### config.mk
export PLATFORM = ihp-sg13g2
export DESIGN_NAME = hazard_scoreboard
export DESIGN_NICKNAME = d
export VERILOG_FILES = /design/src/rtl/hazard_scoreboard_pkg.sv /design/src/rtl/haz_match_prio.sv /design/src/rtl/hazard_scoreboard.sv
export SDC_FILE = /design/constraint.sdc
export NUM_CORES = 1
export LEC_CHECK = 0
export BUFFER_PORTS_ARGS = -buffer_cell sg13g2_buf_4
export CELL_PAD_IN_SITES_DETAIL_PLACEMENT = 0
export CELL_PAD_IN_SITES_GLOBAL_PLACEMENT = 1
export CORE_AREA = 35 35 109 112
export CTS_CLUSTER_SIZE = 5
export DETAILED_ROUTE_END_ITERATION = 6
export DIE_AREA = 0 0 144 147
export PLACE_DENSITY = 0.86
export SYNTH_ARGS = -nofsm -noshare
export SYNTH_HDL_FRONTEND = slang
export SYNTH_SLANG_ARGS = --single-unit
### constraint.sdc
create_clock -name clk -period 1.3 [get_ports clk]
set_clock_uncertainty 0.15 [all_clocks]
set_input_delay 0.065 -clock clk [delete_from_list [all_inputs] [get_ports clk]]
set_output_delay 0.065 -clock clk [all_outputs]
set_load 0.03 [all_outputs]
### src/rtl/hazard_scoreboard_pkg.sv
// Shared types and constants for the hazard/forwarding scoreboard.
// Entry layout, regfile-select constant and parameter legality helper.
package hazard_scoreboard_pkg;

  localparam int unsigned HAZ_SEL_RF = 0;
  localparam int unsigned HAZ_REG_W  = 5;

  typedef struct packed {
    logic                 valid;
    logic [HAZ_REG_W-1:0] req_w;
    logic                 is_load;
  } haz_entry_t;

  function automatic bit haz_params_legal(input int stages, input int load_lat,
                                          input int sel_bit);
    return (stages >= 2) && (load_lat >= 1) && (load_lat < stages) &&
           (sel_bit >= $clog2(stages + 1));
  endfunction

endpackage

### src/rtl/haz_match_prio.sv
// Priority match of one ID source operand against the in-flight scoreboard entries.
// The youngest matching entry (smallest index) wins.
module haz_match_prio
  import hazard_scoreboard_pkg::*;
#(
  parameter int STAGES  = 3,
  parameter int SEL_BIT = 2
) (
  input  logic                 use_src,
  input  logic [HAZ_REG_W-1:0] req,
  input  haz_entry_t [STAGES:1] entries,
  output logic                 hit,
  output logic [SEL_BIT-1:0]   sel,
  output logic                 is_load_hit
);

  // Walk oldest to youngest so the youngest match is the last one assigned.
  always_comb begin
    hit         = 1'b0;
    sel         = SEL_BIT'(HAZ_SEL_RF);
    is_load_hit = 1'b0;
    for (int k = STAGES; k >= 1; k--) begin
      if (use_src && (req != '0) && entries[k].valid && (entries[k].req_w == req)) begin
        hit         = 1'b1;
        sel         = SEL_BIT'(k);
        is_load_hit = entries[k].is_load;
      end
    end
  end

endmodule

### src/rtl/hazard_scoreboard.sv
// Hazard and forwarding controller beside the ID stage: forwarding selects, load-use stall, flush.
// Optional HAZ_PERF_CNT_EN adds stall_cnt/flush_cnt event counters.
module hazard_scoreboard
  import hazard_scoreboard_pkg::*;
#(
  parameter int STAGES   = 3,
  parameter int LOAD_LAT = 1,
  parameter int SEL_BIT  = $clog2(STAGES + 1)
) (
  input  logic                 clk,
  input  logic                 rst,
  input  logic                 en,
  input  logic [HAZ_REG_W-1:0] id_req_a,
  input  logic [HAZ_REG_W-1:0] id_req_b,
  input  logic                 id_use_a,
  input  logic                 id_use_b,
  input  logic                 id_w_en,
  input  logic [HAZ_REG_W-1:0] id_req_w,
  input  logic                 id_is_load,
  input  logic                 load_pc,
  output logic [SEL_BIT-1:0]   fwd_sel_a,
  output logic [SEL_BIT-1:0]   fwd_sel_b,
  output logic                 stall,
`ifdef HAZ_PERF_CNT_EN
  output logic                 flush,
  output logic [31:0]          stall_cnt,
  output logic [31:0]          flush_cnt
`else
  output logic                 flush
`endif
);

  if (!haz_params_legal(STAGES, LOAD_LAT, SEL_BIT)) begin : g_bad_params
    $error("hazard_scoreboard: need STAGES >= 2, 1 <= LOAD_LAT < STAGES, wide SEL_BIT");
  end

  haz_entry_t [STAGES:1] entries_q, entries_d;

  logic               hit_a, hit_b;
  logic               load_a, load_b;
  logic [SEL_BIT-1:0] sel_a, sel_b;
  logic               use_stall_a, use_stall_b;
  logic               stall_raw;

  haz_match_prio #(
    .STAGES (STAGES),
    .SEL_BIT(SEL_BIT)
  ) u_match_a (
    .use_src    (id_use_a),
    .req        (id_req_a),
    .entries    (entries_q),
    .hit        (hit_a),
    .sel        (sel_a),
    .is_load_hit(load_a)
  );

  haz_match_prio #(
    .STAGES (STAGES),
    .SEL_BIT(SEL_BIT)
  ) u_match_b (
    .use_src    (id_use_b),
    .req        (id_req_b),
    .entries    (entries_q),
    .hit        (hit_b),
    .sel        (sel_b),
    .is_load_hit(load_b)
  );

  // Only the winning entry matters: a younger non-load hit masks an older load.
  always_comb begin
    use_stall_a = hit_a && load_a && (int'(sel_a) <= LOAD_LAT);
    use_stall_b = hit_b && load_b && (int'(sel_b) <= LOAD_LAT);
    stall_raw   = !load_pc && (use_stall_a || use_stall_b);
  end

  always_comb begin
    fwd_sel_a = rst ? '0 : sel_a;
    fwd_sel_b = rst ? '0 : sel_b;
    stall     = rst ? 1'b0 : stall_raw;
    flush     = rst ? 1'b0 : load_pc;
  end

  always_comb begin
    entries_d = entries_q;
    if (en) begin
      for (int k = STAGES; k >= 2; k--) begin
        entries_d[k] = entries_q[k-1];
      end
      // A stalled or squashed ID instruction enters as a bubble.
      entries_d[1].valid   = id_w_en && (id_req_w != '0) && !stall_raw && !load_pc;
      entries_d[1].req_w   = id_req_w;
      entries_d[1].is_load = id_is_load;
    end
  end

  always_ff @(posedge clk) begin
    if (rst) begin
      entries_q <= '0;
    end else begin
      entries_q <= entries_d;
    end
  end

`ifdef HAZ_PERF_CNT_EN
  logic [31:0] stall_cnt_q, flush_cnt_q;

  always_ff @(posedge clk) begin
    if (rst) begin
      stall_cnt_q <= '0;
      flush_cnt_q <= '0;
    end else if (en) begin
      if (stall_raw) stall_cnt_q <= stall_cnt_q + 32'd1;
      if (load_pc)   flush_cnt_q <= flush_cnt_q + 32'd1;
    end
  end

  assign stall_cnt = stall_cnt_q;
  assign flush_cnt = flush_cnt_q;
`endif

endmodule

## Yosys cells after proc, flatten, opt, wreduce, memory -nomap -nowiden

Cells that the tools add are included.

| storage, ports and cells | value |
|---|---|
| register bits after elaboration | 21 |
| output and inout port bits | 6 |
| word-level logic and storage cells | 67 |

| operators by class | value |
|---|---|
| $lt $le $gt $ge | 2 |
| equal/unequal tests | 6 |
| muxes and demuxes | 22 |
| reductions and logical operators | 28 |

Operators by type and width:

| cell | number |
|---|---|
| 5-bit equality test | 6 |
| 1-bit logical AND | 22 |
| 2-bit 2-to-1 mux | 8 |
| 5-bit nonzero test | 3 |
| 1-bit 2-to-1 mux | 14 |
| 2-bit by 1-bit less-or-equal comparator with 1-bit output (second input constant) | 2 |
| 1-bit zero test | 2 |
| 1-bit logical OR | 1 |

## Longest topological paths before layout

Gate-level depths: netlist of the first run.

| depth | value |
|---|---|
| depth after elaboration | 14 |
| mapped depth | 5 |
| depth with buffers taken out | 5 |

## Modules after synthesis

From an unflattened synthesis of the first run, not the netlist that was laid out.

| second synthesis, totals | value |
|---|---|
| cells, all modules | 184 |
| area total of the unflattened synthesis | 2,777.7 µm² |

Modules (own cells, without submodules):

| module | instances | cells an instance | area each (µm²) |
|---|---|---|---|
| hazard_scoreboard | 1 | 106 | 1,845.2 |
| haz_match_prio | 2 | 39 | 466.3 |

## Least setup slack after synthesis of the first run

Ideal clock, no wire load.

| path | value |
|---|---|
| path kind | reg-to-output |
| from | register entries_q[19] (netlist bit) |
| to | output fwd_sel_b[0] |
| arrival time | 0.915 ns |
| slack | 0.170 ns |
| stages on the path, launching flop included | 6 |
| buffers on the path | 0 |
| path through | dfrbpq_1 -> xor2_1 -> nor4_1 -> nand4_1 -> nand2b_1 -> a21oi_1 |

| between the ends | value |
|---|---|
| word-level cells in the longest chain between the ends | 6 |

RTL lines:

| what | RTL line | text |
|---|---|---|
| start, declared | hazard_scoreboard.sv:37 | `haz_entry_t [STAGES:1] entries_q, entries_d;` |
| start signal, assigned | hazard_scoreboard.sv:100 | `entries_q <= entries_d;` |
| 5-bit equality test | haz_match_prio.sv:23 | `if (use_src && (req != '0) && entries[k].valid && (entries[k].req_w == req)) begin` |
| 1-bit logical AND | haz_match_prio.sv:23 |  |
| 2-bit 2-to-1 mux (3 in series) | haz_match_prio.sv:23 |  |
| 2-bit 2-to-1 mux | hazard_scoreboard.sv:78 | `fwd_sel_b = rst ? '0 : sel_b;` |
| end, declared | hazard_scoreboard.sv:22 | `output logic [SEL_BIT-1:0] fwd_sel_b,` |

Every way passes these cells.

## Final worst setup path of the first run

Ends and elaborated chain as after synthesis.

==> metrics.txt, run 1 <==
Peak VDD IR=about 4900 uV; critical path startpoint category=flip-flop; Syn. warnings=1; fin. max-slew vios=0; Die X=144 um; complex-gate fraction of the synthesized area=0.104; post-synthesis mux area share=0; Die Span Y=~150 um; endpoints failing hold=0; Cell Pwr Density=390 nW/um^2; routed len/inst=22.8 um; CTS max path bufs=2; Die Area=21200 um^2; share of cells above drive strength 1=0.262; Total GRT Usage=0.0324; Clk pwr share=0.215; Primary FF master, synth=dfrbpq_1; GPL Wtd Cong=between 0.5 and 0.6; Final Critical Period=1420 ps; Top reg by flops=entries_q; endpoints failing setup=5; Syn Std Cell Area=2290 um^2; Via Count=around 1200; H-tree depth=2; total gr overflow=0; global-route wire length before repair=7730 um; Worst-Margin Slew=170 ps; TritonCTS clock tree=done; vias in the first global route=1207; Routed WL=between 5000 and 6000 um; max_cap viols=0; Core Region=~5300 um^2; crit path max fanout=2; io pins=29; fin nets=about 250; R2R Setup Slk=about 150 ps; max-fanout violation count=0; Slew headroom=0.932; post-synth cell types=17; DRC=0; Metal3 Wirelength=approximately 2200 um; Simple-Gate Fraction of Synth Area=0.262; internal power=approximately 1.1 mW; worst setup margin=-116 ps; Final Cell Area=3310 um^2; Reg clk slew, reported paths=approximately 40 ps; largest family of logic cells by synthesized area=simple AND/OR/NAND/NOR gates; Syn Inst Count=150; initial antenna violation count=0; crit path DAT=1200 ps; Net Switching=between 200 and 250 uW; initial core utilization=0.431; vias per std cell=5.26; n_taps=0; # rows=19; RSZ-0062 raised after global routing=yes; Final period util=1.09; dpl hpwl=~4000 um; Largest register FFs=19; Layout area overhead=44.5%; CP Capture Type=output pin; Metal2 wire length=~2800 um; Worst Hold Class=in -> reg; sequential area share after synthesis=0.407; DR pass1 iterations=4; final design utilization=0.623; Power, Total=about 1.3 mW; fmax=0.706 GHz; Comb pwr share=0.143; synthesis-stage register bit count=19; Metal4 Routed Length=about 180 um; Worst Setup Path Type=reg -> out; IO Port Bufs=28; ant diodes=0; drt first-iter violations=49; static leakage=approximately 150 nW; Flop pwr share=0.643; ANT nets after route=0; Num Clock Sinks=19; Worst EP required=around 1100 ps; Largest regs=entries_q (19); Sw Ratio=0.175; failing checks=negative setup slack; xor/xnor cell area share of the yosys netlist=0.190; status=finished, violations left; CTS root buf=buf_4; pre-CTS setup slack=~32 ps; largest net degree at the start of global routing=9; CTS Buf Count=5; Post-DP Area=2850 um^2; Avg Inst Size Synth=about 15 um^2; worst skew pair latency=190 ps
## worst paths after layout
check	start	to	depth (start not counted)
min	rst	entries_q[2]	3
max reg2reg	entries_q[4]	entries_q[6]	7
min reg2reg	entries_q[3]	entries_q[10]	2
max	entries_q[19]	fwd_sel_b[0]	7
## critical path: stages (launching register included)
cell and delay, ps:
dfrbpq_2 190, buf_2 80, xor2_1 110, nor4_2 110, nand4_1 160, nand2b_1 150
a21oi_2 100, buf_8 100
## stage by stage
step                setup TNS (ps)  hold WS, ps  std cells
floorplan                        0         24.9        168
global placement                 0         93.1        200
detailed placement               0         97.2        200
CTS                           -257         23.9        222
global route                  -748         65.2        229
finish                        -413         43.1        229
## power by group through the flow
stage | registers, mW | logic [mW] | clock network (mW)
floorplan | 0.831 | 0.0867 | 0
CTS | 0.829 | 0.178 | 0.286
global placement | 0.835 | 0.149 | 0
detailed placement | 0.835 | 0.152 | 0
finish | 0.829 | 0.184 | 0.277
global route | 0.830 | 0.199 | 0.305
## cell families after synthesis
kind of cell           count (synthesis)
AO/OA/AOI/OAI                         25
XOR/XNOR                              30
buffers and inverters                 12
flip-flops                            19
other                                  1
AND/OR/NAND/NOR                       63
## layer usage
metal | part of all wire | GRT usage
Metal3 | 0.43 | 0.0525
Metal5 | 0 | 0
Metal2 | 0.54 | 0.0803
Metal4 | 0.035 | 0
## area by class of cell
type / instances / area (um^2)
Clock buffer: 5 / 72.6
Sequential cell: 19 / 956
Timing Repair Buffer: 62 / 786
Tie cell: 19 / 138
Fill cell: 283 / 2000
Clock inverter: 1 / 5.44
Multi-Input combinational cell: 118 / 1320
Inverter: 5 / 27.2
## cell usage after synthesis, types with 2 or more instances
library cell  number  area, um^2
xnor2_1            6        87.1
nor4_1             6        65.3
nor2_1             2        14.5
inv_1              5        27.2
a21oi_1           23         209
dfrbpq_1          19         931
buf_1              7        50.8
nand2_1           19         138
nand2b_1          24         218
nor4_2             3        65.3
nand4_1            7        76.2
xor2_1            24         348
## cell usage in the layout (no fill, tap or decap), types with 4 or more instances in the layout
cell	Yosys	routed
a21oi_1	23	20
a21oi_2	1	4
buf_1	7	21
buf_4	0	29
buf_8	0	4
dfrbpq_1	19	5
dfrbpq_2	0	14
dlygate4sd3_1	0	10
inv_1	5	6
nand2_1	19	19
nand2b_1	24	24
nand4_1	7	7
nor4_2	3	6
tiehi	1	19
xnor2_1	6	6
xor2_1	24	24
## timing repair
action | in CTS | in global routing
resized for setup | 19 | 7
pin swaps | 10 | 8
setup endpoints to repair | 5 | 6
hold buffers | 10 | 0
hold endpoints to repair | 7 | 0
setup buffers | 6 | 7
Note: power is estimated with default switching activity, not from simulation.
==> run 2, diff against run 1 <==
CORE_AREA = 35 35 133 107   (was 35 35 109 112)
CTS_CLUSTER_SIZE = unset   (was 5)
DIE_AREA = 0 0 168 142   (was 0 0 144 147)
PLACE_DENSITY = 0.73   (was 0.86)
TNS_END_PERCENT = 10   (was unset)
==> run 2 against run 1 <==
Against the previous run: final area decreased by 2.6%; clock power about the same; sequential power decreased by 0.5%; the run still ends with negative setup slack unresolved; sequential cell count unchanged; power about the same; sequential share of layout area increased by 0.28 points; routed wire length increased by 3.2%; combinational power about the same; critical path type unchanged; critical path depth decreased by 1.
==> metrics.txt, run 2 (synthesized netlist as in run 1, its figures left out) <==
Core Region=6660 um^2 (+25%); worst reg-to-reg path cell count=5 (-2); crit path max-delay cell type=dfrbpq_2; GPL Wtd Cong=0.508 (-1.6%); fmax=0.716 GHz (+1.4%); Total GRT Usage=0.0312 (-0.00125); # rows=18 (-1); global-route wire length before repair=8340 um (+7.9%); worst-path cell chain=xor2_1 -> nor4_2 -> nand4_1 -> nand2b_1 -> a21oi_1 -> buf_4; busiest grt layer=Metal2; Metal4 GRT Util=0 (unchanged); share of cells above drive strength 1=0.215 (-0.0468); total gr overflow=0 (unchanged); commonest non-fill, non-tap cells in the layout=buf_4 (32), xor2_1 (24), nand2b_1 (24); RSZ-0062 raised after global routing=yes; R2R Setup Slk=230 ps (+80 ps); Cell Pwr Density=401 nW/um^2 (+2.7%); drt first-iter violations=62 (+27%); most common library cell in the layout ignoring fill and taps=buf_4; Num Clock Sinks=19 (unchanged); delay-heaviest family, CP=simple AND/OR/NAND/NOR gates; Worst-Margin Slew=189 ps (+19.3 ps); Die X=168 um (+17%); endpoints failing setup=5 (unchanged); fin nets=247 (-2.4%); Post-DP Area=2880 um^2 (+1.0%); TritonCTS clock tree=done; CTS Buf Count=5 (unchanged); Via Count=1183 (-1.7%); Slew headroom=0.925 (-0.00768); worst skew pair latency=190 ps (about the same); initial core utilization=0.343 (-0.0876); GR Util Metal3=0.0583 (+0.00585); Final period util=1.07 (-0.0149); max-fanout violation count=0 (unchanged); Worst Setup Path Type=reg -> out; vias in the first global route=1313 (+8.8%); ant diodes=0 (unchanged); dpl hpwl=4510 um (+10%); static leakage=232 nW (+58%); Metal2 Track Usage GR=0.0671 (-0.0133); Worst Min Path Start=rst; crit path max fanout=3 (+1); failing checks=negative setup slack; vias per std cell=5.30 (+0.90%); Largest stage delay, worst path=200 ps (about the same); ANT nets after route=0 (unchanged); Reg-to-Reg Start=entries_q[5]; Peak VDD IR=8400 uV (+72%); n_taps=0 (unchanged); H-tree depth=2 (unchanged); Reg clk slew, reported paths=40 ps (about the same); Finished Layout Cells=223 (-2.6%); Critical Path Stages=6 (-1); WHS Path Cells=3 (unchanged); Worst EP required=1090 ps (about the same); Largest register FFs=19 (unchanged); buffers plus inverters on the worst setup path=1 (-1); Die Area=23900 um^2 (+13%); max_cap viols=0 (unchanged); IO Port Bufs=28 (unchanged); Worst Hold Class=in -> reg; largest net degree at the start of global routing=9 (unchanged); io pins=29 (unchanged); fin. max-slew vios=0 (unchanged); Die Span Y=142 um (-3.4%); DRC=0 (unchanged); CTS max path bufs=2 (unchanged); endpoints failing hold=0 (unchanged); WHS Endpoint=entries_q[5]; CP Capture Type=output pin; CTS root buf=buf_4; initial antenna violation count=0 (unchanged); placed cell count=204 (+2.0%); Layout area overhead=40.7%; Top reg by flops=entries_q; critical path startpoint category=flip-flop; routed len/inst=24.2 um (+6.0%); crit path DAT=1180 ps (-20 ps); Largest regs=entries_q (19); filler cell count=407 (+44%); reg2reg end=entries_q[6]; Final Cell Area=3220 um^2 (-2.6%); Routed WL=5390 um (+3.2%); status=finished, violations left; Final Critical Period=1400 ps (-19.4 ps); worst setup margin=-96.1 ps (+19.4 ps); DR pass1 iterations=4 (unchanged)
run 2: layout make-up:
type	count	area, um^2	share of cell area
Multi-Input combinational cell	118	1330	0.412
Sequential cell	19	940	0.292
Timing Repair Buffer	56	709	0.220
Tie cell	19	138	0.0428
Clock buffer	5	72.6	0.0225
Inverter	5	27.2	0.00846
Clock inverter	1	5.44	0.00169
run 2: repair_timing:
| action | 4_1_cts | 5_1_grt |
|---|---|---|
| endpoints found under the hold margin | 10 | 0 |
| pin swaps | 6 | 6 |
| resized for setup | 10 | 2 |
| setup endpoints to repair | 5 | 5 |
| setup buffers | 2 | 1 |
| hold buffers | 10 | 0 |
| gates cloned | 0 | 0 |
run 2: metrics by stage:
stage / hold slack [ps] / power, mW / util / setup TNS, ps / setup WS (ps)
floorplan: 24.9 / 0.917 / - / 0 / 170
detailed placement: 76.9 / 0.993 / 0.433 / 0 / 61.2
global placement: 78.8 / 0.990 / 0.433 / 0 / 65.0
CTS: 14.6 / 1.30 / 0.480 / -357 / -85.6
global route: 28.1 / 1.34 / 0.483 / -685 / -161
finish: 27.0 / 1.29 / 0.483 / -344 / -96.1
run 2: how the worst max path moves through the flow:
stage / startpoint / endpoint / slack (ps)
final: entries_q[19] / fwd_sel_b[0] / -100
after global routing: entries_q[19] / fwd_sel_a[0] / -160
after CTS: entries_q[16] / fwd_sel_a[0] / -90
after detailed placement: entries_q[19] / fwd_sel_b[0] / 60
after global placement: entries_q[19] / fwd_sel_b[0] / 60
after floorplan: entries_q[19] / fwd_sel_b[0] / 170
run 2: worst register-to-register path, stage by stage (launching register included):
cell      delay (ps)
dfrbpq_2         210
xor2_1           110
nor4_2           160
nand4_1          150
nand2_1           80
a221oi_1          80
run 2: where the power goes:
group | switching (mW) | internal (mW)
clock network | 0.136 | 0.144
registers | 0.0125 | 0.813
logic | 0.0835 | 0.102
run 2: layer usage:
layer   share of wire  wire, um
Metal2           0.49      2650
Metal3           0.50      2720
Metal4         0.0048        26
Metal5              0         0
==> run 3, diff against run 2 <==
==> constraint.sdc (replaced) <==
create_clock -name clk -period 1.3 [get_ports clk]
set_clock_uncertainty 0.15 [all_clocks]
set_input_delay 0.195 -clock clk [delete_from_list [all_inputs] [get_ports clk]]
set_output_delay 0.195 -clock clk [all_outputs]
set_load 0.03 [all_outputs]
==> run 3 against run 2 <==
Against the previous run: the run still ends with negative setup slack unresolved; hold slack better by 1.1 ps; global-route usage hardly changed; die area stayed put; sequential cell count stayed put; critical path type unchanged.
==> metrics.txt, run 3 (synthesized netlist as in run 1, its figures left out) <==
GPL Wtd Cong=0.504 (-0.91%); DRC=0 (unchanged); Via Count=1268 (+7.2%); Layout area overhead=45.6%; fmax=0.635 GHz (-11%); vias per std cell=5.22 (-1.6%); status=finished, violations left; Routed WL=5720 um (+6.0%); CTS max path bufs=2 (unchanged); # rows=18 (unchanged); Metal2 wire length=2960 um (+12%); Final period util=1.21 (+0.137); critical path startpoint category=flip-flop; ant diodes=0 (unchanged); Largest regs=entries_q (19); max_cap viols=0 (unchanged); CP Capture Type=output pin; share of cells above drive strength 1=0.226 (+0.0111); initial antenna violation count=0 (unchanged); worst setup margin=-274 ps (-178 ps); static leakage=223 nW (-3.8%); fin. max-slew vios=0 (unchanged); largest net degree at the start of global routing=9 (unchanged); global-route wire length before repair=8360 um (+0.26%); initial core utilization=0.343 (unchanged); Die Area=23900 um^2 (unchanged); endpoints failing setup=6 (+1); Die Span Y=142 um (unchanged); io pins=29 (unchanged); Final Cell Area=3330 um^2 (+3.5%); CTS root buf=buf_4; Power, Total=1.29 mW (+0.25%); vias in the first global route=1318 (+0.38%); IO Port Bufs=28 (unchanged); drt first-iter violations=65 (+4.8%); filler cell count=413 (+1.5%); Post-DP Area=3080 um^2 (+7.0%); ANT nets after route=0 (unchanged); crit path DAT=1230 ps (+50 ps); crit path max fanout=3 (unchanged); Num Clock Sinks=19 (unchanged); Metal3 Wirelength=2670 um (-1.5%); TritonCTS clock tree=done; Core Region=6660 um^2 (unchanged); DR pass1 iterations=4 (unchanged); Worst-Margin Slew=195 ps (+5.54 ps); Top reg by flops=entries_q; Fin Setup TNS=-1150 ps (-803 ps); Peak VDD IR=5090 uV (-39%); failing checks=negative setup slack; R2R Setup Slk=-130 ps (-360 ps); Die X=168 um (unchanged); worst skew pair latency=190 ps (about the same); Metal4 Routed Length=88 um (+240%); n_taps=0 (unchanged); Worst Setup Path Type=reg -> out; CTS Buf Count=5 (unchanged); commonest non-fill, non-tap cells in the layout=buf_1 (40), buf_4 (30), xor2_1 (24), nand2b_1 (24), a21oi_1 (20); max-fanout violation count=0 (unchanged); Slew headroom=0.922 (-0.00221); Total GRT Usage=0.0316 (+0.000409); Final Critical Period=1570 ps (+178 ps); dpl hpwl=4750 um (+5.5%); RSZ-0062 raised after global routing=yes; Reg clk slew, reported paths=40 ps (about the same); total gr overflow=0 (unchanged); Worst EP required=950 ps (-140 ps); fin nets=267 (+8.1%); most common library cell in the layout ignoring fill and taps=buf_1; Cell Pwr Density=388 nW/um^2 (-3.1%); endpoints failing hold=0 (unchanged); H-tree depth=2 (unchanged); routed len/inst=23.5 um (-2.7%); Worst Hold Class=in -> reg; Largest register FFs=19 (unchanged)
[run 3: cell type report]
cell class | instances | area [um^2] | area share
Inverter | 5 | 27.2 | 0.00817
Sequential cell | 19 | 942 | 0.283
Tie cell | 19 | 138 | 0.0414
Clock inverter | 1 | 5.44 | 0.00163
Clock buffer | 5 | 72.6 | 0.0218
Timing Repair Buffer | 76 | 826 | 0.248
Multi-Input combinational cell | 118 | 1320 | 0.397
[run 3: power by group]
part           switching (mW)  total, mW  internal, mW
combinational          0.0856      0.185        0.0998
sequential             0.0110      0.824         0.813
clock                   0.140      0.284         0.144
[run 3: through the flow]
stage | util | std cells | hold WS (ps) | setup WS (ps)
3_3_place_gp | 0.463 | 229 | 158 | -89.9
4_1_cts | 0.495 | 242 | 2.46 | -209
6_report | 0.500 | 243 | 28.1 | -274
2_1_floorplan | - | 168 | 141 | 39.8
5_1_grt | 0.500 | 243 | 13.8 | -358
3_5_place_dp | 0.463 | 229 | 165 | -123
[run 3: worst max-delay path, cell delays in order, from the launching register on]
cell,delay (ps)
dfrbpq_2,200
xor2_1,110
nor4_2,160
nand4_1,150
nand2_1,80
buf_1,90
and3_1,150
buf_8,100
[run 3: routing by layer]
layer	part of all wire	global-route usage	vias to the layer above
Metal5	0	0	-
Metal4	0.015	0	0
Metal3	0.47	0.0555	19
Metal2	0.52	0.0727	565
Metal1	-	-	684
[run 3: timing repair]
action                                  4_1_cts  5_1_grt
pin swaps                                    12        6
hold buffers                                  1        1
gates resized for setup                      14        4
setup buffers                                 6        1
endpoints found under the hold margin         1        1
endpoints found under the setup margin        5        6
[run 3: path summary, 6_finish.rpt]
check                                endpoint  cells after the start          start
worst max-delay path                    stall                      7   entries_q[5]
worst min-delay path             entries_q[0]                      3     id_is_load
worst max register to register   entries_q[6]                     11   entries_q[5]
worst min register to register  entries_q[20]                      2  entries_q[20]
